This run uses the ASAP7 PDK with modified .lib files. The gates' delay, capacitance and power values were changed, so the results differ from those of the original ASAP7. The other PDK files (.lef, .gds, wire RC) are unchanged.

$ cat src/rtl/ste_stream_controller_pkg.sv
// Shared widths, FSM encoding and report record layout for the STE stream controller.
package ste_stream_controller_pkg;

  localparam int DEF_SYMBOL_WIDTH = 16;
  localparam int DEF_NUM_REPORTS  = 2;
  localparam int DEF_OFFSET_WIDTH = 32;
  localparam int DEF_FIFO_DEPTH   = 4;

  typedef logic [1:0] state_t;

  localparam state_t ST_IDLE  = 2'd0;
  localparam state_t ST_CLEAR = 2'd1;
  localparam state_t ST_RUN   = 2'd2;
  localparam state_t ST_DRAIN = 2'd3;

  typedef struct packed {
    logic [DEF_OFFSET_WIDTH-1:0] offset;
    logic [DEF_NUM_REPORTS-1:0]  vector;
  } rep_rec_t;

endpackage

$ cat src/rtl/ste_stream_controller_report_fifo.sv
// Synchronous report FIFO; a pop on a full FIFO frees the slot for a same-cycle push.
module ste_report_fifo
  import ste_stream_controller_pkg::*;
#(
  parameter int WIDTH = DEF_OFFSET_WIDTH + DEF_NUM_REPORTS,
  parameter int DEPTH = DEF_FIFO_DEPTH
) (
  input  logic             clock,
  input  logic             resetN,
  input  logic             push_i,
  input  logic [WIDTH-1:0] data_i,
  input  logic             pop_i,
  output logic [WIDTH-1:0] data_o,
  output logic             full_o,
  output logic             empty_o
);

  localparam int AW = $clog2(DEPTH);

  logic [WIDTH-1:0] mem_q [DEPTH];
  logic [AW:0]      wr_ptr_q, wr_ptr_d;
  logic [AW:0]      rd_ptr_q, rd_ptr_d;
  logic             pop_s;
  logic             push_s;

  assign empty_o = (wr_ptr_q == rd_ptr_q);
  assign full_o  = (wr_ptr_q[AW] != rd_ptr_q[AW]) && (wr_ptr_q[AW-1:0] == rd_ptr_q[AW-1:0]);
  assign pop_s   = pop_i && !empty_o;
  assign push_s  = push_i && (!full_o || pop_s);
  assign data_o  = mem_q[rd_ptr_q[AW-1:0]];

  // Pointer advance for accepted pushes and pops.
  always_comb begin
    wr_ptr_d = wr_ptr_q;
    rd_ptr_d = rd_ptr_q;
    if (push_s) begin
      wr_ptr_d = wr_ptr_q + {{AW{1'b0}}, 1'b1};
    end else begin
      wr_ptr_d = wr_ptr_q;
    end
    if (pop_s) begin
      rd_ptr_d = rd_ptr_q + {{AW{1'b0}}, 1'b1};
    end else begin
      rd_ptr_d = rd_ptr_q;
    end
  end

  // Storage and pointer registers.
  always_ff @(posedge clock or negedge resetN) begin
    if (!resetN) begin
      wr_ptr_q <= {(AW+1){1'b0}};
      rd_ptr_q <= {(AW+1){1'b0}};
      for (int i = 0; i < DEPTH; i++) begin
        mem_q[i] <= {WIDTH{1'b0}};
      end
    end else begin
      wr_ptr_q <= wr_ptr_d;
      rd_ptr_q <= rd_ptr_d;
      if (push_s) begin
        mem_q[wr_ptr_q[AW-1:0]] <= data_i;
      end
    end
  end

endmodule

$ cat src/rtl/ste_stream_controller.sv
// Feeds one symbol stream through the STE array and queues (offset, report) records,
// holding the automaton step whenever a report cannot be stored.
module ste_stream_controller
  import ste_stream_controller_pkg::*;
#(
  parameter int SYMBOL_WIDTH = DEF_SYMBOL_WIDTH,
  parameter int NUM_REPORTS  = DEF_NUM_REPORTS,
  parameter int OFFSET_WIDTH = DEF_OFFSET_WIDTH,
  parameter int FIFO_DEPTH   = DEF_FIFO_DEPTH
) (
  input  logic                    clock,
  input  logic                    resetN,
  input  logic                    streamStart,
  input  logic                    inValid,
  input  logic [SYMBOL_WIDTH-1:0] inSymbol,
  input  logic                    inLast,
  output logic                    inReady,
  output logic [SYMBOL_WIDTH-1:0] steSymbol,
  output logic                    steStep,
  output logic                    steClear,
  output logic                    startOfData,
  input  logic [NUM_REPORTS-1:0]  steReport,
  output logic                    repValid,
  input  logic                    repReady,
  output logic [OFFSET_WIDTH-1:0] repOffset,
  output logic [NUM_REPORTS-1:0]  repVector,
  output logic                    busy,
  output logic                    done
);

  localparam int RW = OFFSET_WIDTH + NUM_REPORTS;

  state_t                  state_q, state_d;
  logic                    stage_valid_q, stage_valid_d;
  logic [OFFSET_WIDTH-1:0] stage_offset_q, stage_offset_d;
  logic [OFFSET_WIDTH-1:0] offset_q, offset_d;
  logic [SYMBOL_WIDTH-1:0] symbol_q, symbol_d;

  logic          has_report_s;
  logic          retire_s;
  logic          fire_s;
  logic          push_s;
  logic          pop_s;
  logic          done_s;
  logic          fifo_full_s;
  logic          fifo_empty_s;
  logic [RW-1:0] fifo_head_s;

  // The retire decision is combinational through steReport, so inReady is too.
  assign has_report_s = (steReport != {NUM_REPORTS{1'b0}});
  assign retire_s     = stage_valid_q && (!has_report_s || !fifo_full_s);
  assign inReady      = (state_q == ST_RUN) && (!stage_valid_q || retire_s);
  assign fire_s       = inValid && inReady;
  assign push_s       = retire_s && has_report_s;
  assign pop_s        = repReady && !fifo_empty_s;

  // Stream sequencing.
  always_comb begin
    state_d = state_q;
    done_s  = 1'b0;
    case (state_q)
      ST_IDLE: begin
        if (streamStart) begin
          state_d = ST_CLEAR;
        end else begin
          state_d = ST_IDLE;
        end
      end
      ST_CLEAR: begin
        state_d = ST_RUN;
      end
      ST_RUN: begin
        if (fire_s && inLast) begin
          state_d = ST_DRAIN;
        end else begin
          state_d = ST_RUN;
        end
      end
      ST_DRAIN: begin
        if (!stage_valid_q) begin
          state_d = ST_IDLE;
          done_s  = 1'b1;
        end else begin
          state_d = ST_DRAIN;
        end
      end
      default: begin
        state_d = ST_IDLE;
      end
    endcase
  end

  // Offset counter and the single-entry stage that presents steSymbol.
  always_comb begin
    offset_d       = offset_q;
    stage_valid_d  = stage_valid_q;
    stage_offset_d = stage_offset_q;
    symbol_d       = symbol_q;
    if (state_q == ST_CLEAR) begin
      offset_d = {OFFSET_WIDTH{1'b0}};
    end else if (fire_s) begin
      offset_d = offset_q + {{(OFFSET_WIDTH-1){1'b0}}, 1'b1};
    end else begin
      offset_d = offset_q;
    end
    if (fire_s) begin
      stage_valid_d  = 1'b1;
      stage_offset_d = offset_q;
      symbol_d       = inSymbol;
    end else if (retire_s) begin
      stage_valid_d  = 1'b0;
    end else begin
      stage_valid_d  = stage_valid_q;
    end
  end

  // Controller state registers.
  always_ff @(posedge clock or negedge resetN) begin
    if (!resetN) begin
      state_q        <= ST_IDLE;
      stage_valid_q  <= 1'b0;
      stage_offset_q <= {OFFSET_WIDTH{1'b0}};
      offset_q       <= {OFFSET_WIDTH{1'b0}};
      symbol_q       <= {SYMBOL_WIDTH{1'b0}};
    end else begin
      state_q        <= state_d;
      stage_valid_q  <= stage_valid_d;
      stage_offset_q <= stage_offset_d;
      offset_q       <= offset_d;
      symbol_q       <= symbol_d;
    end
  end

  ste_report_fifo #(
    .WIDTH (RW),
    .DEPTH (FIFO_DEPTH)
  ) u_fifo (
    .clock   (clock),
    .resetN  (resetN),
    .push_i  (push_s),
    .data_i  ({stage_offset_q, steReport}),
    .pop_i   (pop_s),
    .data_o  (fifo_head_s),
    .full_o  (fifo_full_s),
    .empty_o (fifo_empty_s)
  );

  assign steSymbol   = symbol_q;
  assign steStep     = retire_s;
  assign steClear    = (state_q == ST_CLEAR);
  assign startOfData = stage_valid_q && (stage_offset_q == {OFFSET_WIDTH{1'b0}});
  assign busy        = (state_q != ST_IDLE);
  assign done        = done_s;
  assign repValid    = !fifo_empty_s;

  // Stale head contents are masked so the record outputs read zero when empty.
  always_comb begin
    repOffset = {OFFSET_WIDTH{1'b0}};
    repVector = {NUM_REPORTS{1'b0}};
    if (!fifo_empty_s) begin
      repOffset = fifo_head_s[RW-1:NUM_REPORTS];
      repVector = fifo_head_s[NUM_REPORTS-1:0];
    end else begin
      repOffset = {OFFSET_WIDTH{1'b0}};
      repVector = {NUM_REPORTS{1'b0}};
    end
  end

endmodule
$ cat config.mk
export PLATFORM = asap7
export DESIGN_NAME = ste_stream_controller
export DESIGN_NICKNAME = d
export VERILOG_FILES = /design/src/rtl/ste_stream_controller_pkg.sv /design/src/rtl/ste_stream_controller_report_fifo.sv /design/src/rtl/ste_stream_controller.sv
export SDC_FILE = /design/constraint.sdc
export NUM_CORES = 1
export LEC_CHECK = 0
export ABC_AREA = 1
export BC_NLDM_LIB_FILES = /design/modified/asap7sc7p5t_AO_RVT_FF_nldm_211120.lib /design/modified/asap7sc7p5t_INVBUF_RVT_FF_nldm_220122.lib /design/modified/asap7sc7p5t_OA_RVT_FF_nldm_211120.lib /design/modified/asap7sc7p5t_SIMPLE_RVT_FF_nldm_211120.lib /design/modified/asap7sc7p5t_SEQ_RVT_FF_nldm_220123.lib
export BUFFER_PORTS_ARGS = -buffer_cell BUFx2_ASAP7_75t_R
export CAP_MARGIN = 10
export CORE_ASPECT_RATIO = 1.75
export CORE_MARGIN = 2.5
export CORE_UTILIZATION = 31
export CORNER = BC
export CTS_BUF_LIST = BUFx16f_ASAP7_75t_R
export DETAILED_ROUTE_END_ITERATION = 10
export REMOVE_ABC_BUFFERS = 1
export SKIP_LAST_GASP = 1
export SLEW_MARGIN = 30
export SYNTH_ARGS = -nofsm -noshare
export SYNTH_HDL_FRONTEND = slang
export SYNTH_SLANG_ARGS = --single-unit
$ cat constraint.sdc
# times in ps, capacitances in fF
create_clock -name clock -period 420 [get_ports clock]
set_clock_uncertainty 15 [all_clocks]
set_input_delay 21 -clock clock [delete_from_list [all_inputs] [get_ports clock]]
set_output_delay 21 -clock clock [all_outputs]
set_load 0.5 [all_outputs]
$ cat asap7_excerpts/config.mk
# Some lines of asap7/config.mk
# A value set with ?= is a default, which the design's own settings replace.
export DONT_USE_CELLS          = *x1p*_ASAP7* *xp*_ASAP7*
export DONT_USE_CELLS          += SDF* ICG*
export PLACE_DENSITY ?= 0.60
export MIN_ROUTING_LAYER       ?= M2
export MIN_CLK_ROUTING_LAYER   ?= M4
export MAX_ROUTING_LAYER       ?= M7
$ cat asap7_excerpts/tech.lef
# Some lines of asap7/lef/asap7_tech_1x_201209.lef
LAYER M2
  TYPE ROUTING ;
  DIRECTION HORIZONTAL ;
  WIDTH 0.018 ;
  PITCH 0.045 0.036 ;
END M2
LAYER M3
  TYPE ROUTING ;
  DIRECTION VERTICAL ;
  PITCH 0.036 ;
  WIDTH 0.018 ;
END M3
LAYER M4
  TYPE ROUTING ;
  DIRECTION HORIZONTAL ;
  PITCH 0.048 ;
  WIDTH 0.024 ;
END M4
LAYER M5
  TYPE ROUTING ;
  DIRECTION VERTICAL ;
  PITCH 0.048 ;
  WIDTH 0.024 ;
END M5
LAYER M6
  TYPE ROUTING ;
  DIRECTION HORIZONTAL ;
  PITCH 0.064 ;
  WIDTH 0.032 ;
END M6
LAYER M7
  TYPE ROUTING ;
  DIRECTION VERTICAL ;
  PITCH 0.064 ;
  WIDTH 0.032 ;
  TYPE ROUTING ;
  DIRECTION VERTICAL ;
END M7
# Some lines of asap7/lef/asap7sc7p5t_28_R_1x_220121a.lef
SITE asap7sc7p5t
  CLASS CORE ;
  SIZE 0.054 BY 0.270 ;
END asap7sc7p5t
$ cat asap7_excerpts/setRC.tcl
# Some lines of asap7/setRC.tcl
# Resistance in kohm and capacitance in fF, per um of wire. Final timing uses extracted values instead.
set_layer_rc -layer M2 -resistance 4.62311E-02 -capacitance 1.84542E-01
set_layer_rc -layer M3 -resistance 3.63251E-02 -capacitance 1.53955E-01
set_layer_rc -layer M4 -resistance 2.03083E-02 -capacitance 1.89434E-01
set_layer_rc -layer M5 -resistance 1.93005E-02 -capacitance 1.71593E-01
set_layer_rc -layer M6 -resistance 1.18619E-02 -capacitance 1.76146E-01
set_layer_rc -layer M7 -resistance 1.25311E-02 -capacitance 1.47030E-01
set_wire_rc -signal -resistance 3.23151E-02 -capacitance 1.73323E-01
set_wire_rc -clock -resistance 5.13971E-02 -capacitance 1.44549E-01
$ cat asap7_excerpts/modified/cells.lib
/* modified .lib: these are not the original PDK's values */
/* Excerpt of the modified library that the flow read. Cells: for some kinds of gate, the type with
   the most instances after synthesis of run 1. It also covers part of the worst setup path after
   synthesis of run 1. Delay tables are given for some arcs of that path, cut to the rows and
   columns near its slews and loads. Where several tables fit an arc's edges, the slowest sets its
   delay; tables that set no delay on this path are left out. The other tables are samples, cut to
   their first index points. Units and nominal conditions, the same in each file, are given once.
   Other cells, attributes and tables are omitted. */
/* /design/modified/asap7sc7p5t_AO_RVT_FF_nldm_211120.lib (modified) */
library (asap7sc7p5t_AO_RVT_FF_nldm_211120) {
  delay_model : table_lookup;
  capacitive_load_unit (1,ff);
  leakage_power_unit : "1pW";
  time_unit : "1ps";
  voltage_unit : "1V";
  input_threshold_pct_fall : 50;
  input_threshold_pct_rise : 50;
  nom_voltage : 0.77;
  output_threshold_pct_fall : 50;
  output_threshold_pct_rise : 50;
  slew_lower_threshold_pct_fall : 10;
  slew_lower_threshold_pct_rise : 10;
  slew_upper_threshold_pct_fall : 90;
  slew_upper_threshold_pct_rise : 90;
  lu_table_template (delay_template_7x7_x1) {
    variable_1 : input_net_transition;
    variable_2 : total_output_net_capacitance;
  }
  cell (AO21x1_ASAP7_75t_R) {
    area : 0.08748;
    leakage_power () {
      value : 219.8;
    }
    pin (Y) {
      direction : output;
      function : "(A1 * A2) + (B)";
      timing () {
        related_pin : "A1";
        timing_sense : positive_unate;
        timing_type : combinational;
        cell_rise (delay_template_7x7_x1) {
          index_1 ("5, 10");
          index_2 ("0.72, 1.44, 2.88");
          values ( \
            "16.9816, 20.1143, 25.7255", \
            "18.1907, 21.3286, 26.9324" \
          );
        }
      }
    }
    pin (A1) {
      direction : input;
      capacitance : 0.644808;
      rise_capacitance : 0.644808;
      fall_capacitance : 0.636061;
    }
    pin (A2) {
      direction : input;
      capacitance : 0.65954;
      rise_capacitance : 0.65954;
      fall_capacitance : 0.659361;
    }
    pin (B) {
      direction : input;
      capacitance : 0.659842;
      rise_capacitance : 0.651891;
      fall_capacitance : 0.659842;
    }
  }
}
/* /design/modified/asap7sc7p5t_INVBUF_RVT_FF_nldm_220122.lib (modified) */
library (asap7sc7p5t_INVBUF_RVT_FF_nldm_211120) {
  lu_table_template (delay_template_7x7_x1) {
    variable_1 : input_net_transition;
    variable_2 : total_output_net_capacitance;
  }
  power_lut_template (power_template_7x7_x1) {
    variable_1 : input_transition_time;
    variable_2 : total_output_net_capacitance;
  }
  cell (BUFx12f_ASAP7_75t_R) {
    area : 0.26244;
    pin (Y) {
      direction : output;
      function : "A";
      timing () {
        related_pin : "A";
        timing_sense : positive_unate;
        timing_type : combinational;
        cell_rise (delay_template_7x7_x1) {
          index_1 ("10, 20, 40");
          index_2 ("5.76, 11.52, 23.04");
          values ( \
            "19.5364, 22.2637, 26.9855", \
            "23.1941, 25.9529, 30.6946", \
            "28.2068, 31.0114, 35.8332" \
          );
        }
      }
    }
    pin (A) {
      direction : input;
      capacitance : 2.73184;
      rise_capacitance : 2.73184;
      fall_capacitance : 2.72676;
    }
  }
  cell (BUFx2_ASAP7_75t_R) {
    area : 0.0729;
    leakage_power () {
      value : 128.728;
    }
    pin (Y) {
      direction : output;
      function : "A";
    }
    pin (A) {
      direction : input;
      capacitance : 0.605894;
      rise_capacitance : 0.605894;
      fall_capacitance : 0.605541;
    }
  }
  cell (BUFx6f_ASAP7_75t_R) {
    area : 0.1458;
    pin (Y) {
      direction : output;
      function : "A";
      timing () {
        related_pin : "A";
        timing_sense : positive_unate;
        timing_type : combinational;
        cell_rise (delay_template_7x7_x1) {
          index_1 ("10, 20, 40");
          index_2 ("2.88, 5.76, 11.52, 23.04");
          values ( \
            "18.7501, 21.2346, 25.5152, 33.4429", \
            "22.4769, 24.9901, 29.2893, 37.2651", \
            "27.5825, 30.1662, 34.5731, 42.5461" \
          );
        }
      }
    }
    pin (A) {
      direction : input;
      capacitance : 1.39982;
      rise_capacitance : 1.39982;
      fall_capacitance : 1.3961;
    }
  }
  cell (INVx1_ASAP7_75t_R) {
    area : 0.04374;
    leakage_power () {
      value : 81.8667;
    }
    pin (Y) {
      direction : output;
      function : "!A";
      timing () {
        related_pin : "A";
        timing_sense : negative_unate;
        timing_type : combinational;
        cell_rise (delay_template_7x7_x1) {
          index_1 ("5, 10");
          index_2 ("0.72, 1.44");
          values ( \
            "5.35398, 7.38976", \
            "6.87759, 9.12331" \
          );
        }
      }
      internal_power () {
        related_pin : "A";
        rise_power (power_template_7x7_x1) {
          index_1 ("5, 10, 20");
          index_2 ("0.72, 1.44");
          values ( \
            "0.251344, 0.258861", \
            "0.242001, 0.246525", \
            "0.245264, 0.247032" \
          );
        }
      }
    }
    pin (A) {
      direction : input;
      capacitance : 0.526461;
      rise_capacitance : 0.526432;
      fall_capacitance : 0.526461;
    }
  }
}
/* /design/modified/asap7sc7p5t_OA_RVT_FF_nldm_211120.lib (modified) */
library (asap7sc7p5t_OA_RVT_FF_nldm_211120) {
  lu_table_template (delay_template_7x7_x1) {
    variable_1 : input_net_transition;
    variable_2 : total_output_net_capacitance;
  }
  cell (OA21x2_ASAP7_75t_R) {
    area : 0.10206;
    leakage_power () {
      value : 149.175;
    }
    pin (Y) {
      direction : output;
      function : "(A1 * B) + (A2 * B)";
      timing () {
        related_pin : "A1";
        timing_sense : positive_unate;
        timing_type : combinational;
        cell_rise (delay_template_7x7_x1) {
          index_1 ("5, 10, 20");
          index_2 ("1.44, 2.88");
          values ( \
            "26.3528, 30.6166", \
            "28.8152, 33.08", \
            "33.5363, 37.7572" \
          );
        }
      }
    }
    pin (A1) {
      direction : input;
      capacitance : 0.575072;
      rise_capacitance : 0.567412;
      fall_capacitance : 0.575072;
    }
    pin (A2) {
      direction : input;
      capacitance : 0.603096;
      rise_capacitance : 0.603096;
      fall_capacitance : 0.603032;
    }
    pin (B) {
      direction : input;
      capacitance : 0.591779;
      rise_capacitance : 0.591779;
      fall_capacitance : 0.585204;
    }
  }
}
/* /design/modified/asap7sc7p5t_SIMPLE_RVT_FF_nldm_211120.lib (modified) */
library (asap7sc7p5t_SIMPLE_RVT_FF_nldm_250407) {
  lu_table_template (delay_template_7x7) {
    variable_1 : input_net_transition;
    variable_2 : total_output_net_capacitance;
  }
  power_lut_template (power_template_7x7) {
    variable_1 : input_transition_time;
    variable_2 : total_output_net_capacitance;
  }
  cell (AND2x2_ASAP7_75t_R) {
    area : 0.08748;
    pin (Y) {
      direction : output;
      function : "(A * B)";
      timing () {
        related_pin : "A";
        timing_sense : positive_unate;
        timing_type : combinational;
        cell_fall (delay_template_7x7) {
          index_1 ("10, 20");
          index_2 ("1.44, 2.88, 5.76");
          values ( \
            "16.3249, 18.5586, 22.36", \
            "19.6175, 21.8524, 25.6578" \
          );
        }
      }
    }
    pin (A) {
      direction : input;
      capacitance : 0.452422;
      rise_capacitance : 0.452422;
      fall_capacitance : 0.443389;
    }
    pin (B) {
      direction : input;
      capacitance : 0.461609;
      rise_capacitance : 0.460911;
      fall_capacitance : 0.461609;
    }
  }
  cell (AND4x1_ASAP7_75t_R) {
    area : 0.10206;
    cell_leakage_power : 106.486;
    leakage_power () {
      value : 106.486;
    }
    pin (Y) {
      direction : output;
      function : "(A * B * C * D)";
    }
    pin (A) {
      direction : input;
      capacitance : 0.526072;
      rise_capacitance : 0.52511;
      fall_capacitance : 0.526072;
    }
    pin (B) {
      direction : input;
      capacitance : 0.491087;
      rise_capacitance : 0.491087;
      fall_capacitance : 0.482653;
    }
    pin (C) {
      direction : input;
      capacitance : 0.489689;
      rise_capacitance : 0.489689;
      fall_capacitance : 0.480506;
    }
    pin (D) {
      direction : input;
      capacitance : 0.504045;
      rise_capacitance : 0.504045;
      fall_capacitance : 0.494278;
    }
  }
  cell (NAND2x1_ASAP7_75t_R) {
    area : 0.08748;
    cell_leakage_power : 128.52;
    leakage_power () {
      value : 128.52;
    }
    pin (Y) {
      direction : output;
      function : "(!A) + (!B)";
      timing () {
        related_pin : "A";
        timing_sense : negative_unate;
        timing_type : combinational;
        cell_rise (delay_template_7x7) {
          index_1 ("5, 10, 20");
          index_2 ("0.72, 1.44, 2.88");
          values ( \
            "11.1671, 14.0504, 19.655", \
            "13.5273, 16.4278, 22.0706", \
            "17.7038, 21.1549, 27.0202" \
          );
        }
      }
    }
    pin (A) {
      direction : input;
      capacitance : 0.895553;
      rise_capacitance : 0.895553;
      fall_capacitance : 0.867607;
    }
    pin (B) {
      direction : input;
      capacitance : 0.896856;
      rise_capacitance : 0.89552;
      fall_capacitance : 0.896856;
    }
  }
  cell (NOR2x1_ASAP7_75t_R) {
    area : 0.08748;
    cell_leakage_power : 70.6443;
    leakage_power () {
      value : 70.6443;
    }
    pin (Y) {
      direction : output;
      function : "(!A * !B)";
      internal_power () {
        related_pin : "B";
        rise_power (power_template_7x7) {
          index_1 ("5, 10");
          index_2 ("0.72, 1.44");
          values ( \
            "0.833371, 0.85263", \
            "0.811958, 0.82793" \
          );
        }
      }
    }
    pin (A) {
      direction : input;
      capacitance : 1.01318;
      rise_capacitance : 0.979058;
      fall_capacitance : 1.01318;
    }
    pin (B) {
      direction : input;
      capacitance : 1.0269;
      rise_capacitance : 1.0269;
      fall_capacitance : 1.02507;
    }
  }
  cell (NOR2x2_ASAP7_75t_R) {
    area : 0.1458;
    pin (Y) {
      direction : output;
      function : "(!A * !B)";
      timing () {
        related_pin : "B";
        timing_sense : negative_unate;
        timing_type : combinational;
        cell_rise (delay_template_7x7) {
          index_1 ("10, 20");
          index_2 ("1.44, 2.88");
          values ( \
            "6.73231, 8.62156", \
            "8.33177, 10.8343" \
          );
        }
      }
    }
    pin (A) {
      direction : input;
      capacitance : 1.96073;
      rise_capacitance : 1.89607;
      fall_capacitance : 1.96073;
    }
    pin (B) {
      direction : input;
      capacitance : 2.07072;
      rise_capacitance : 2.07072;
      fall_capacitance : 2.06679;
    }
  }
  cell (TIEHIx1_ASAP7_75t_R) {
    area : 0.04374;
    cell_leakage_power : 2.04969;
    leakage_power () {
      value : 2.04969;
    }
    pin (H) {
      direction : output;
      function : "1";
    }
  }
  cell (XOR2x1_ASAP7_75t_R) {
    area : 0.17496;
    pin (Y) {
      direction : output;
      function : "(A * !B) + (!A * B)";
      timing () {
        related_pin : "A";
        timing_sense : positive_unate;
        timing_type : combinational;
        when : "!B";
        cell_rise (delay_template_7x7) {
          index_1 ("5, 10, 20");
          index_2 ("0.72, 1.44");
          values ( \
            "12.9475, 15.0506", \
            "14.4732, 16.5612", \
            "16.9116, 18.9984" \
          );
        }
      }
    }
    pin (A) {
      direction : input;
      capacitance : 1.63243;
      rise_capacitance : 1.63243;
      fall_capacitance : 1.62019;
    }
    pin (B) {
      direction : input;
      capacitance : 1.62904;
      rise_capacitance : 1.62904;
      fall_capacitance : 1.5701;
    }
  }
  cell (XOR2x2_ASAP7_75t_R) {
    area : 0.16038;
    cell_leakage_power : 376.951;
    leakage_power () {
      value : 376.951;
    }
    pin (Y) {
      direction : output;
      function : "(A * !B) + (!A * B)";
    }
    pin (A) {
      direction : input;
      capacitance : 0.955993;
      rise_capacitance : 0.88197;
      fall_capacitance : 0.955993;
    }
    pin (B) {
      direction : input;
      capacitance : 1.03847;
      rise_capacitance : 1.03847;
      fall_capacitance : 1.03219;
    }
  }
}
/* /design/modified/asap7sc7p5t_SEQ_RVT_FF_nldm_220123.lib (modified) */
library (asap7sc7p5t_SEQ_RVT_FF_nldm_220123) {
  lu_table_template (delay_template_7x7) {
    variable_1 : input_net_transition;
    variable_2 : total_output_net_capacitance;
  }
  power_lut_template (passive_power_template_7x1) {
    variable_1 : input_transition_time;
  }
  cell (DFFASRHQNx1_ASAP7_75t_R) {
    area : 0.37908;
    leakage_power () {
      value : 240.245;
    }
    pin (QN) {
      direction : output;
      function : "IQN";
      timing () {
        related_pin : "CLK";
        timing_sense : non_unate;
        timing_type : rising_edge;
        cell_rise (delay_template_7x7) {
          index_1 ("5, 10, 20");
          index_2 ("0.72, 1.44");
          values ( \
            "36.9439, 40.4758", \
            "38.459, 42.001", \
            "41.1668, 44.7092" \
          );
        }
      }
    }
    pin (CLK) {
      direction : input;
      capacitance : 0.437742;
      rise_capacitance : 0.437742;
      fall_capacitance : 0.437573;
      internal_power () {
        when : "(!D * !RESETN * !SETN * !QN)";
        rise_power (passive_power_template_7x1) {
          index_1 ("5, 10");
          values ( \
            "0.42816, 0.421965" \
          );
        }
      }
    }
    pin (D) {
      direction : input;
      capacitance : 0.542383;
      rise_capacitance : 0.542383;
      fall_capacitance : 0.539845;
    }
    pin (RESETN) {
      direction : input;
      capacitance : 0.698531;
      rise_capacitance : 0.698531;
      fall_capacitance : 0.696264;
    }
    pin (SETN) {
      direction : input;
      capacitance : 1.01308;
      rise_capacitance : 1.01104;
      fall_capacitance : 1.01308;
    }
    ff (IQN,IQNN) {
      clear : "!SETN";
      clocked_on : "CLK";
      next_state : "!D";
      preset : "!RESETN";
    }
  }
}
The following results are with the modified .lib, not the original.
* Yosys cells after proc, flatten, opt, wreduce, memory -nomap -nowiden
Cells that the tools add are included.
Cells by class: add/subtract/negate cells 3, magnitude comparators 3, equality and inequality tests 6, multiplexer cells 18, bitwise operators 2, reductions and logical operators 24
Operators with widths (count):
- bitwise mux 136 bit | 1
- two-way mux 34 bit | 3
- two-way mux 32 bit | 3
- binary-select mux 34 bit (select 2 bit) | 1
- demux 34 bit (select 2 bit) | 1
- adder 32 x 1 -> 32 bit (second input constant) | 1
- logical NOT 32 bit | 1
- logical AND 1 bit | 11
- one-hot mux 2 bit (4 select lines) | 1
- nonzero test 2 bit | 4
- adder 3 x 1 -> 3 bit (second input constant) | 2
- >= comparator 3 bit (second input constant) | 2
- two-way mux 1 bit | 6
- inverter 2 -> 3 bit | 2
- == test 2 bit (second input constant) | 2
- logical NOT 1 bit | 4
- two-way mux 2 bit | 2
- == test 3 bit | 1
- logical OR 1 bit | 3
- less-than comparator 3 x 1 -> 1 bit (second input constant) | 1
- == test 2 x 1 -> 1 bit (second input constant) | 1
- == test 2 bit | 1
- logical NOT 2 bit | 1
- != test 1 bit | 1
Storage, ports and cells: register bits after elaboration 225, input port bits 24, output and inout port bits 57, logic and storage cells 67

* Longest topological paths before layout
Gate-level depths: netlist of run 1.
depth in word-level cells 11, gate-level depth with buffers 13, depth with buffers taken out 11

* Hierarchy
A second synthesis of run 1 with hierarchy kept.
Unflattened totals: cell total of the unflattened synthesis 1518, area total of the unflattened synthesis 196.028 um^2
Modules (own cells, without submodules):
- ste_report_fifo | instances 1, cells an instance 954, area an instance 122.326 um^2, seq. area each 53.829 um^2
- ste_stream_controller | instances 1, cells an instance 564, area an instance 73.702 um^2, seq. area each 31.464 um^2

* Worst setup path before layout of run 1
Ideal clock, no wire load.
kind register to register, start point register u_fifo.wr_ptr_q[0], end point register u_fifo.mem_q[115] (netlist bit), setup time 14.6 ps, arrival time 244.6 ps, required time 390.4 ps, setup slack 145.8 ps, cell stages (with the launch flop) 13, period minus slack after synthesis 274.2 ps, path through DFFASRHQNx1 -> BUFx6f -> XOR2x1 -> NOR2x1 -> AND2x2 -> INVx1 -> AND3x1 -> BUFx6f -> AND3x1 -> BUFx6f -> BUFx12f -> NOR2x2 -> NOR2x2
On the way: longest elaborated chain between the ends 7, elaborated cells on any way between the ends 19, those cells by class 2 x order compare; 2 x eq/ne; 3 x mux; 1 x bitwise; 11 x reduce/logical
RTL lines:
- from (decl) | line ste_stream_controller_report_fifo.sv:21 | logic [AW:0] wr_ptr_q, wr_ptr_d;
- from (signal assigned) | line ste_stream_controller_report_fifo.sv:51 | wr_ptr_q <= {(AW+1){1'b0}};
- from (signal assigned) | line ste_stream_controller_report_fifo.sv:57 | wr_ptr_q <= wr_ptr_d;
- parallel branches: the longest is 7 deep, another holds >= comparator 3 bit
- to (signal, indexed assignment) | line ste_stream_controller_report_fifo.sv:54 | mem_q[i] <= {WIDTH{1'b0}};
- to (signal, indexed assignment) | line ste_stream_controller_report_fifo.sv:60 | mem_q[wr_ptr_q[AW-1:0]] <= data_i;
- to (decl) | line ste_stream_controller_report_fifo.sv:20 | logic [WIDTH-1:0] mem_q [DEPTH];
Parallel ways; which one is timed is not known. A chain may end at the register's enable or synchronous reset.

* Worst setup path after layout of run 1
start point register u_fifo.rd_ptr_q[0], end point output repOffset[11]
On the way: longest elaborated chain between the ends 5, elaborated cells on any way between the ends 6, those cells by class 1 x eq/ne; 4 x mux; 1 x bitwise
RTL lines:
- from (decl) | line ste_stream_controller_report_fifo.sv:22 | logic [AW:0] rd_ptr_q, rd_ptr_d;
- from (signal assigned) | line ste_stream_controller_report_fifo.sv:52 | rd_ptr_q <= {(AW+1){1'b0}};
- from (signal assigned) | line ste_stream_controller_report_fifo.sv:58 | rd_ptr_q <= rd_ptr_d;
- inverter 2 -> 3 bit (implied by the code) | line ste_stream_controller_report_fifo.sv:30 | assign data_o = mem_q[rd_ptr_q[AW-1:0]];
- binary-select mux 34 bit (select 2 bit) | line ste_stream_controller_report_fifo.sv:30
- two-way mux 34 bit (implied by the code) (2 in series) | line ste_stream_controller_report_fifo.sv:30
- two-way mux 32 bit (*) | line ste_stream_controller.sv:160 | if (!fifo_empty_s) begin
- to (decl) | line ste_stream_controller.sv:25 | output logic [OFFSET_WIDTH-1:0] repOffset,
Every way passes the cells marked *; elsewhere a longest branch is shown, timed or not. The select of a mux whose other input is x is not followed.

* Use of the excerpt's cells after synthesis of run 1
Instances and area:
- NOR2x1 | count 431, area 37.704 um^2
- INVx1 | count 283, area 12.378 um^2
- DFFASRHQNx1 | count 225, area 85.293 um^2
- AND4x1 | count 107, area 10.920 um^2
- AO21x1 | count 79, area 6.911 um^2
- OA21x2 | count 69, area 7.042 um^2
- BUFx2 | count 64, area 4.666 um^2
- AND2x2 | count 45, area 3.937 um^2
- NOR2x2 | count 41, area 5.978 um^2
- XOR2x2 | count 29, area 4.651 um^2
- NAND2x1 | count 24, area 2.100 um^2
- BUFx6f | count 15, area 2.187 um^2
- BUFx12f | count 5, area 1.312 um^2
- XOR2x1 | count 1, area 0.175 um^2
- TIEHIx1 | count 1, area 0.044 um^2
- other types (13) | count 154, area 15.717 um^2
- all cells | count 1573, area 201.014 um^2

* Worst setup path after synthesis of run 1, arc by arc
Ideal clock, no wire load.
Launch: kind register to register, launch clock arrival 0.0 ps
Arc by arc:
- DFFASRHQNx1 | pins CLK to QN, transitions rise to rise, slew at the input 0.0 ps, fanout 1, load 1.40 fF, arc delay 38.8 ps, arrival at the output 38.8 ps
- BUFx6f | pins A to Y, transitions rise to rise, slew at the input 18.2 ps, fanout 10, load 7.15 fF, arc delay 25.3 ps, arrival at the output 64.1 ps
- XOR2x1 | pins A to Y, transitions rise to rise, slew at the input 15.8 ps, fanout 1, load 1.03 fF, arc delay 16.8 ps, arrival at the output 80.9 ps
- NOR2x1 | pins B to Y, transitions rise to fall, slew at the input 13.6 ps, fanout 2, load 1.46 fF, arc delay 9.0 ps, arrival at the output 89.8 ps
- AND2x2 | pins A to Y, transitions fall to fall, slew at the input 10.7 ps, fanout 1, load 0.53 fF, arc delay 15.1 ps, arrival at the output 105.0 ps
- INVx1 | pins A to Y, transitions fall to rise, slew at the input 5.1 ps, fanout 1, load 0.52 fF, arc delay 4.8 ps, arrival at the output 109.8 ps
- AND3x1 | pins A to Y, transitions rise to rise, slew at the input 5.4 ps, fanout 1, load 1.40 fF, arc delay 18.4 ps, arrival at the output 128.2 ps
- BUFx6f | pins A to Y, transitions rise to rise, slew at the input 13.1 ps, fanout 9, load 6.19 fF, arc delay 22.7 ps, arrival at the output 150.9 ps
- AND3x1 | pins A to Y, transitions rise to rise, slew at the input 14.2 ps, fanout 1, load 1.40 fF, arc delay 20.6 ps, arrival at the output 171.5 ps
- BUFx6f | pins A to Y, transitions rise to rise, slew at the input 13.3 ps, fanout 7, load 12.30 fF, arc delay 27.3 ps, arrival at the output 198.8 ps
- BUFx12f | pins A to Y, transitions rise to rise, slew at the input 23.2 ps, fanout 10, load 20.71 fF, arc delay 30.6 ps, arrival at the output 229.4 ps
- NOR2x2 | pins B to Y, transitions rise to fall, slew at the input 23.6 ps, fanout 1, load 2.07 fF, arc delay 9.5 ps, arrival at the output 238.9 ps
- NOR2x2 | pins B to Y, transitions fall to rise, slew at the input 11.0 ps, fanout 1, load 0.54 fF, arc delay 5.7 ps, arrival at the output 244.6 ps
End of the path: arrival time 244.6 ps, required time 390.4 ps, setup slack 145.8 ps

The following results are with the modified .lib, not the original.
==> flow_metrics.tcl, run 1 <==
set metrics [dict create \
    drive_gt1_share_pct 21.5 \
    place_hpwl_um 3130 \
    maxCapViolations 0 \
    drt-vias-per-instance 6.25 \
    ys_seq_area_share_pct 42.4 \
    routed-via-count 13549 \
    end_kind "primary output" \
    fp.dieArea_um2 938 \
    powerDensity_nw_per_um2 25500 \
    ir_drop_mv 5.48 \
    startpoint_type "flip-flop" \
    ant_nets 0 \
    hold_viol_final 0 \
    clockBufferDepth 3 \
    start_util_pct 31.3 \
    hold_path_depth 7 \
    yosysUniqueCellTypes 28 \
    nFillCells 3105 \
    critPathMaxFanout 60 \
    ios 81 \
    antennaDiodeCount 0 \
    multi_input_area_um2 93.7 \
    fmax_mhz 2480 \
    crit_arrival_ps 367 \
    grt_max_degree 74 \
    path_cells "BUFx6f, AND3x1, AO21x1, OA21x2, BUFx2" \
    synthesis.area_um2 201 \
    post-route-min-period_ps 403 \
    holdPathEnd "u_fifo.rd_ptr_q[1]" \
    totalWireLength_um 4560 \
    numCtsBuffers 12 \
    setup_viol 0 \
    slowest_stage "DFFASRHQNx1" \
    synth_top_area_share_pct 42.4 \
    area_growth_pct 14.5 \
    rsz0062_at_grt "no" \
    power_leakage_nw 185 \
    reg2reg_slack_ps 60 \
    drtIter0Drc 248 \
    root_buffer "BUFx16f" \
    slew_viol_final 0 \
    cts.clk_slew.worst_paths_ps 21 \
    ys_warn_count 1 \
    tritoncts "done" \
    route.detailed.drc 0 \
    r2r_start "u_fifo.rd_ptr_q[1]" \
    grt_pass1_vias 12784 \
    r2r-end "u_fifo.mem_q[123]" \
    wl_per_cell_um 2.10 \
    fin_nets 1938 \
    cp.required_ps 384 \
    fin_crit_sh_pct 96.0 \
    instances_no_fill 2167 \
    synth_cells 1573 \
    status "finished clean" \
    max_stage_delay_ps 70 \
    post-place-cells 2054 \
    firstDrtPassIters 4 \
    grt_usage_pct 5.74 \
    synthFlopType "DFFASRHQNx1" \
    dieWidth_um 24.2 \
    finalWeightedCongestion 0.539 \
    insertion_delay_ps 82 \
    port_buffers 80 \
    yosys.cell_count.top_type "NOR2x1" \
    core_um2 642 \
    yosys.area.top_type "DFFASRHQNx1" \
    synth_common_cells "NOR2x1 (431), INVx1 (283), DFFASRHQNx1 (225), AND4x1 (107), AND3x1 (102)" \
    async_reset_ff_share_pct 100 \
    cts_sinks 225 \
    ff_latch_area_um2 85.3 \
    grt_pass1_wl_um 6990 \
    r2r_cells 8 \
    holdWs_ps 7.34 \
    hp-start "repReady" \
    synth_area_leaders "DFFASRHQNx1 (42%), NOR2x1 (19%), INVx1 (6.2%)" \
    syn-mean-instance-area_um2 0.128 \
    die_h_um 38.7 \
    htreeDepth 1 \
    rows 124 \
    grt_overflow 0 \
    criticalPathCategory "flip-flop to primary output" \
    hold_path.class "primary input to flip-flop" \
    worstMarginPinSlew_ps 198 \
    synth_seq_cells 225 \
    relSlewSlack_pct 38.1 \
]
[worst max-delay path by stage]
| stage | start | endpoint | slack (ps) | cells after the start |
|---|---|---|---|---|
| 5_1_grt | u_fifo.rd_ptr_q[0] | repOffset[11] | 10 | 5 |
| 4_1_cts | u_fifo.rd_ptr_q[1] | repOffset[11] | 4 | 5 |
| 2_1_floorplan | u_fifo.rd_ptr_q[0] | u_fifo.mem_q[102] | -250 | 8 |
| 3_3_place_gp | u_fifo.rd_ptr_q[0] | u_fifo.mem_q[116] | 81 | 8 |
| 3_5_place_dp | u_fifo.rd_ptr_q[0] | u_fifo.mem_q[117] | 75 | 8 |
| 6_report | u_fifo.rd_ptr_q[0] | repOffset[11] | 17 | 5 |
[layout make-up]
cell class / instances / share of cell area, %
timing repair buffer: 199 / 6.97
tie: 225 / 4.27
clock buffer: 14 / 1.95
multi-input combinational: 964 / 40.7
inverter: 287 / 5.52
clock inverter: 5 / 0.399
tap: 248 / 3.14
sequential: 225 / 37.0
[registers in the layout, summed over array words and instances, names as in the netlist]
name and flops:
u_fifo.wr_ptr_q 3, steSymbol 16, stage_offset_q 32, u_fifo.mem_q 136
u_fifo.rd_ptr_q 3, state_q 2, offset_q 32, stage_valid_q 1
[critical path: cells and delay by family, from the launching register on]
kind,cells,cell delay (ps)
buffers and inverters,2,73
and+or+nand+nor,1,34
AOI/OAI and AO/OA,2,61
DFF,1,70
[per-layer routing]
metal,up-vias,part of all wire [%],track usage (%),wire (um)
M7,-,0,0,0
M5,2,2.9,1.32,132
M1,5299,-,-,-
M4,87,5.4,0.510,245
M6,0,0,0,0
M2,7596,34,11.5,1560
M3,565,57,14.0,2620
[kinds of logic after synthesis]
logic type	Yosys count	share of synthesized area [%]
AOI/OAI and AO/OA	161	7.72
buffers and inverters	383	11.0
xor gates and xnor gates	31	2.48
and+or+nand+nor	772	36.4
DFF	225	42.4
other	1	0.0218
[stage by stage]
step	setup TNS (ps)	power, mW	area [um^2]	utilization, %	setup slack (ps)
2_1_floorplan	-33719	4.56	201	-	-250
3_3_place_gp	0	5.10	217	33.8	80.5
3_5_place_dp	0	5.12	217	33.8	75.1
4_1_cts	0	5.87	229	35.7	4.47
5_1_grt	0	6.09	230	35.9	10.1
6_report	0	5.87	230	35.9	16.9
[power breakdown]
group / total, mW / leakage (nW) / internal (mW) / switching, mW
sequential: 1.91 / 32.1 / 1.68 / 0.226
clock: 0.677 / 7.84 / 0.399 / 0.278
combinational: 3.29 / 145 / 1.84 / 1.44
total: 5.87 / 185 / 3.93 / 1.95
[timing repair]
| action | CTS | global route |
|---|---|---|
| setup buffers | 0 | 3 |
| pin swaps | 0 | 0 |
| endpoints found under the setup margin | 22 | 10 |
| gates cloned | 0 | 0 |
| hold buffers | 87 | 0 |
| endpoints found under the hold margin | 138 | 0 |
| gates resized for setup | 2 | 0 |
[placed cells by master (no fill, tap or decap), types with 2 or more instances in the layout]
master	count
INVx1	282
AOI21x1	12
NOR2x2	42
BUFx3	21
DFFASRHQNx1	225
OA21x2	69
INVx2	5
AND4x1	107
NOR3x1	15
AND3x1	101
NAND2x1	24
BUFx2	166
TIEHIx1	225
NAND3x1	2
AND5x1	3
NOR2x1	430
AND2x2	45
BUFx6f	10
XOR2x2	29
AO21x1	79
BUFx16f	16
(Power assumes the default switching activity.)
==> inputs of run 2 (changes only) <==
Settings changed: ABC_AREA 1 to not set.
The following results are with the modified .lib, not the original.
==> run 2 against run 1 <==
Compared with the run above:
- largest power group unchanged
- final area is 14% lower
- critical path type unchanged
- critical endpoint is now repOffset[27]
- area after synthesis is 13% lower
- count of clock-buffer cells in the layout is the same
- wire length is 14% lower
- largest cell class is now sequential cells
- critical path depth unchanged
- maximum frequency rose by 1.1%
- via count down 17%
- clock power fell by 3.2%
- global-route usage is 0.11 points lower
- sequential cell count unchanged
- register-to-register slack improved by 23 ps
==> flow_metrics.tcl, run 2 <==
set metrics [dict create \
    status "finished clean" \
    rsz0062_at_grt "no" \
    busiest_layer "M3" \
    antennaDiodeCount 0 \
    area_growth_pct 14.2 \
    synth_top_area_share_pct 49.1 \
    synth_comb_area_leader "compound AO/OA/AOI/OAI gates" \
    dieWidth_um 22.9 \
    max_stage_delay_ps 77 \
    insertion_delay_ps 81 \
    cts_sinks 225 \
    synth_seq_cells 225 \
    setup_viol 0 \
    layout_setup_ws_ps 21.3 \
    critPathTopFamily "compound AO/OA/AOI/OAI gates" \
    post-route-min-period_ps 399 \
    synth_simple_gate_area_share_pct 20.1 \
    totalWireLength_um 3910 \
    post-place-cells 1598 \
    grt_max_degree 67 \
    final_cell_mix "DFFASRHQNx1 (225), TIEHIx1 (225), AOI21x1 (162)" \
    fin_crit_sh_pct 94.9 \
    place_hpwl_um 2680 \
    fin_nets 1475 \
    synth_area_leaders "DFFASRHQNx1 (49%), AOI21x1 (11%), AND2x2 (6.8%)" \
    finalWeightedCongestion 0.531 \
    largest_reg_flops 136 \
    synth_common_cells "DFFASRHQNx1 (225), AOI21x1 (162), AND2x2 (135), INVx1 (98), NAND2x1 (81)" \
    power_leakage_nw 167 \
    start_util_pct 31.4 \
    cts_setup_buffers 0 \
    synthFlopType "DFFASRHQNx1" \
    wl_per_cell_um 2.32 \
    crit_arrival_ps 363 \
    grt_overflow 0 \
    yosysUniqueCellTypes 32 \
    use_m4_pct 1.12 \
    clockBufferDepth 3 \
    path_buf_inv 3 \
    grt_util_m2_pct 11.5 \
    end_kind "primary output" \
    nFillCells 2565 \
    fp.dieArea_um2 832 \
    syn-mean-instance-area_um2 0.151 \
    async_reset_ff_share_pct 100 \
    hold_path.class "primary input to flip-flop" \
    rows 115 \
    top_register "u_fifo.mem_q" \
    ys_warn_count 1 \
    port_buffers 80 \
    drtIter0Drc 231 \
    ios 81 \
    relSlewSlack_pct 37.7 \
    root_buffer "BUFx16f" \
    path_cells "INVx2, BUFx6f, OA211x2, OA21x2, BUFx2" \
    synthXorXnorAreaFrac_pct 1.95 \
    core_um2 553 \
    power_mw 5.02 \
    yosys.cell_count.top_type "DFFASRHQNx1" \
    grt_pass1_wl_um 6060 \
    grt_use_m3_pct 13.3 \
    firstDrtPassIters 4 \
    slowest_stage "OA211x2" \
    ir_drop_mv 5.99 \
    worstMarginPinSlew_ps 199 \
    synth_compound_area_share_pct 20.2 \
    powerDensity_nw_per_um2 25300 \
    criticalPathCategory "flip-flop to primary output" \
    drive_gt1_share_pct 33.2 \
    ant_nets 0 \
    route.detailed.drc 0 \
    maxCapViolations 0 \
    grt_usage_pct 5.63 \
    htreeDepth 1 \
    ys_seq_area_share_pct 49.1 \
    yosys.area.top_type "DFFASRHQNx1" \
    synthesis.area_um2 174 \
    grt_pass1_vias 10564 \
    tritoncts "done" \
    instances_no_fill 1687 \
    holdWs_ps 8.46 \
    drt-vias-per-instance 6.69 \
    startpoint_type "flip-flop" \
    fmax_mhz 2510 \
    cts.clk_slew.worst_paths_ps 21 \
    hold_viol_final 0 \
    numCtsBuffers 12 \
    top_regs "u_fifo.mem_q x136, offset_q x32, stage_offset_q x32" \
    pre_cts_ws_ps 96.7 \
    synth_cells 1152 \
    cp.required_ps 384 \
    synth-adder-area-share_pct 0 \
    slew_viol_final 0 \
    critPathMaxFanout 26 \
    die_h_um 36.3 \
    routed-via-count 11286 \
]
==> run 2: cell types whose count changed in the layout (fill, tap and decap cells not counted), moves of 28 or more <==
cell | previous run | this run
NOR2x2 | 42 | 0
NOR2x1 | 430 | 7
AND3x1 | 101 | 70
INVx1 | 282 | 100
AOI21x1 | 12 | 162
OA21x2 | 69 | 41
AND4x1 | 107 | 7
NAND2x1 | 24 | 81
AND2x2 | 45 | 135
OA211x2 | 0 | 69
AO21x1 | 79 | 14
==> run 2: cells by family after synthesis <==
| kind of cell | count (synthesis) |
|---|---|
| AND/OR/NAND/NOR | 381 |
| AO/OA/AOI/OAI | 310 |
| flip-flops | 225 |
| buffers and inverters | 214 |
| XOR/XNOR | 21 |
| other | 1 |
==> run 2: cell type report <==
type,count,area (um^2),area share (%)
Clock inverter,6,0.583,0.294
Tap cell,230,6.71,3.38
Clock buffer,14,4.49,2.26
Sequential cell,225,85.3,42.9
Tie cell,225,9.84,4.96
Inverter,98,4.30,2.17
Timing Repair Buffer,177,14.0,7.06
Multi-Input combinational cell,712,73.4,36.9
==> run 2: power breakdown <==
part,internal [mW],switching [mW],total (mW)
Sequential,1.62,0.351,1.97
Combinational,1.53,0.868,2.40
Clock,0.391,0.264,0.655
==> run 2: final timing paths <==
check	startpoint	end	slack, ps	cells past startpoint
worst max register to register	u_fifo.rd_ptr_q[1]	u_fifo.mem_q[34]	82	6
max in group asynchronous	resetN	steSymbol[1]	315	4
worst max-delay path	u_fifo.rd_ptr_q[0]	repOffset[27]	21	5
min in group asynchronous	resetN	offset_q[8]	14	4
worst min register to register	u_fifo.mem_q[58]	u_fifo.mem_q[58]	34	2
worst min-delay path	inSymbol[4]	steSymbol[4]	8	6
==> run 2: layer usage <==
layer,vias up,routed length (um)
M7,-,0
M6,0,0
M5,0,78
M4,49,258
M3,486,2190
M2,6556,1380
M1,4195,-
==> run 2: stage by stage <==
step	setup TNS, ps	instance area, um^2	utilization [%]
after floorplan	-46274	173	-
after global placement	0	188	34.1
after detailed placement	0	188	34.1
after CTS	0	199	35.9
after global routing	0	199	35.9
final	0	199	35.9
==> run 2: worst register-to-register path, stage delays in order, from the launching register on <==
cell	delay [ps]
DFFASRHQNx1	66
XNOR2x2	32
AND4x1	23
OR5x1	111
AND2x2	46
AO21x1	22
BUFx2	20
==> run 2: repair_timing <==
| action | 4_1_cts | 5_1_grt |
|---|---|---|
| gates resized for setup | 0 | 3 |
| endpoints found under the hold margin | 69 | 0 |
| endpoints found under the setup margin | 0 | 14 |
| hold buffers | 69 | 0 |
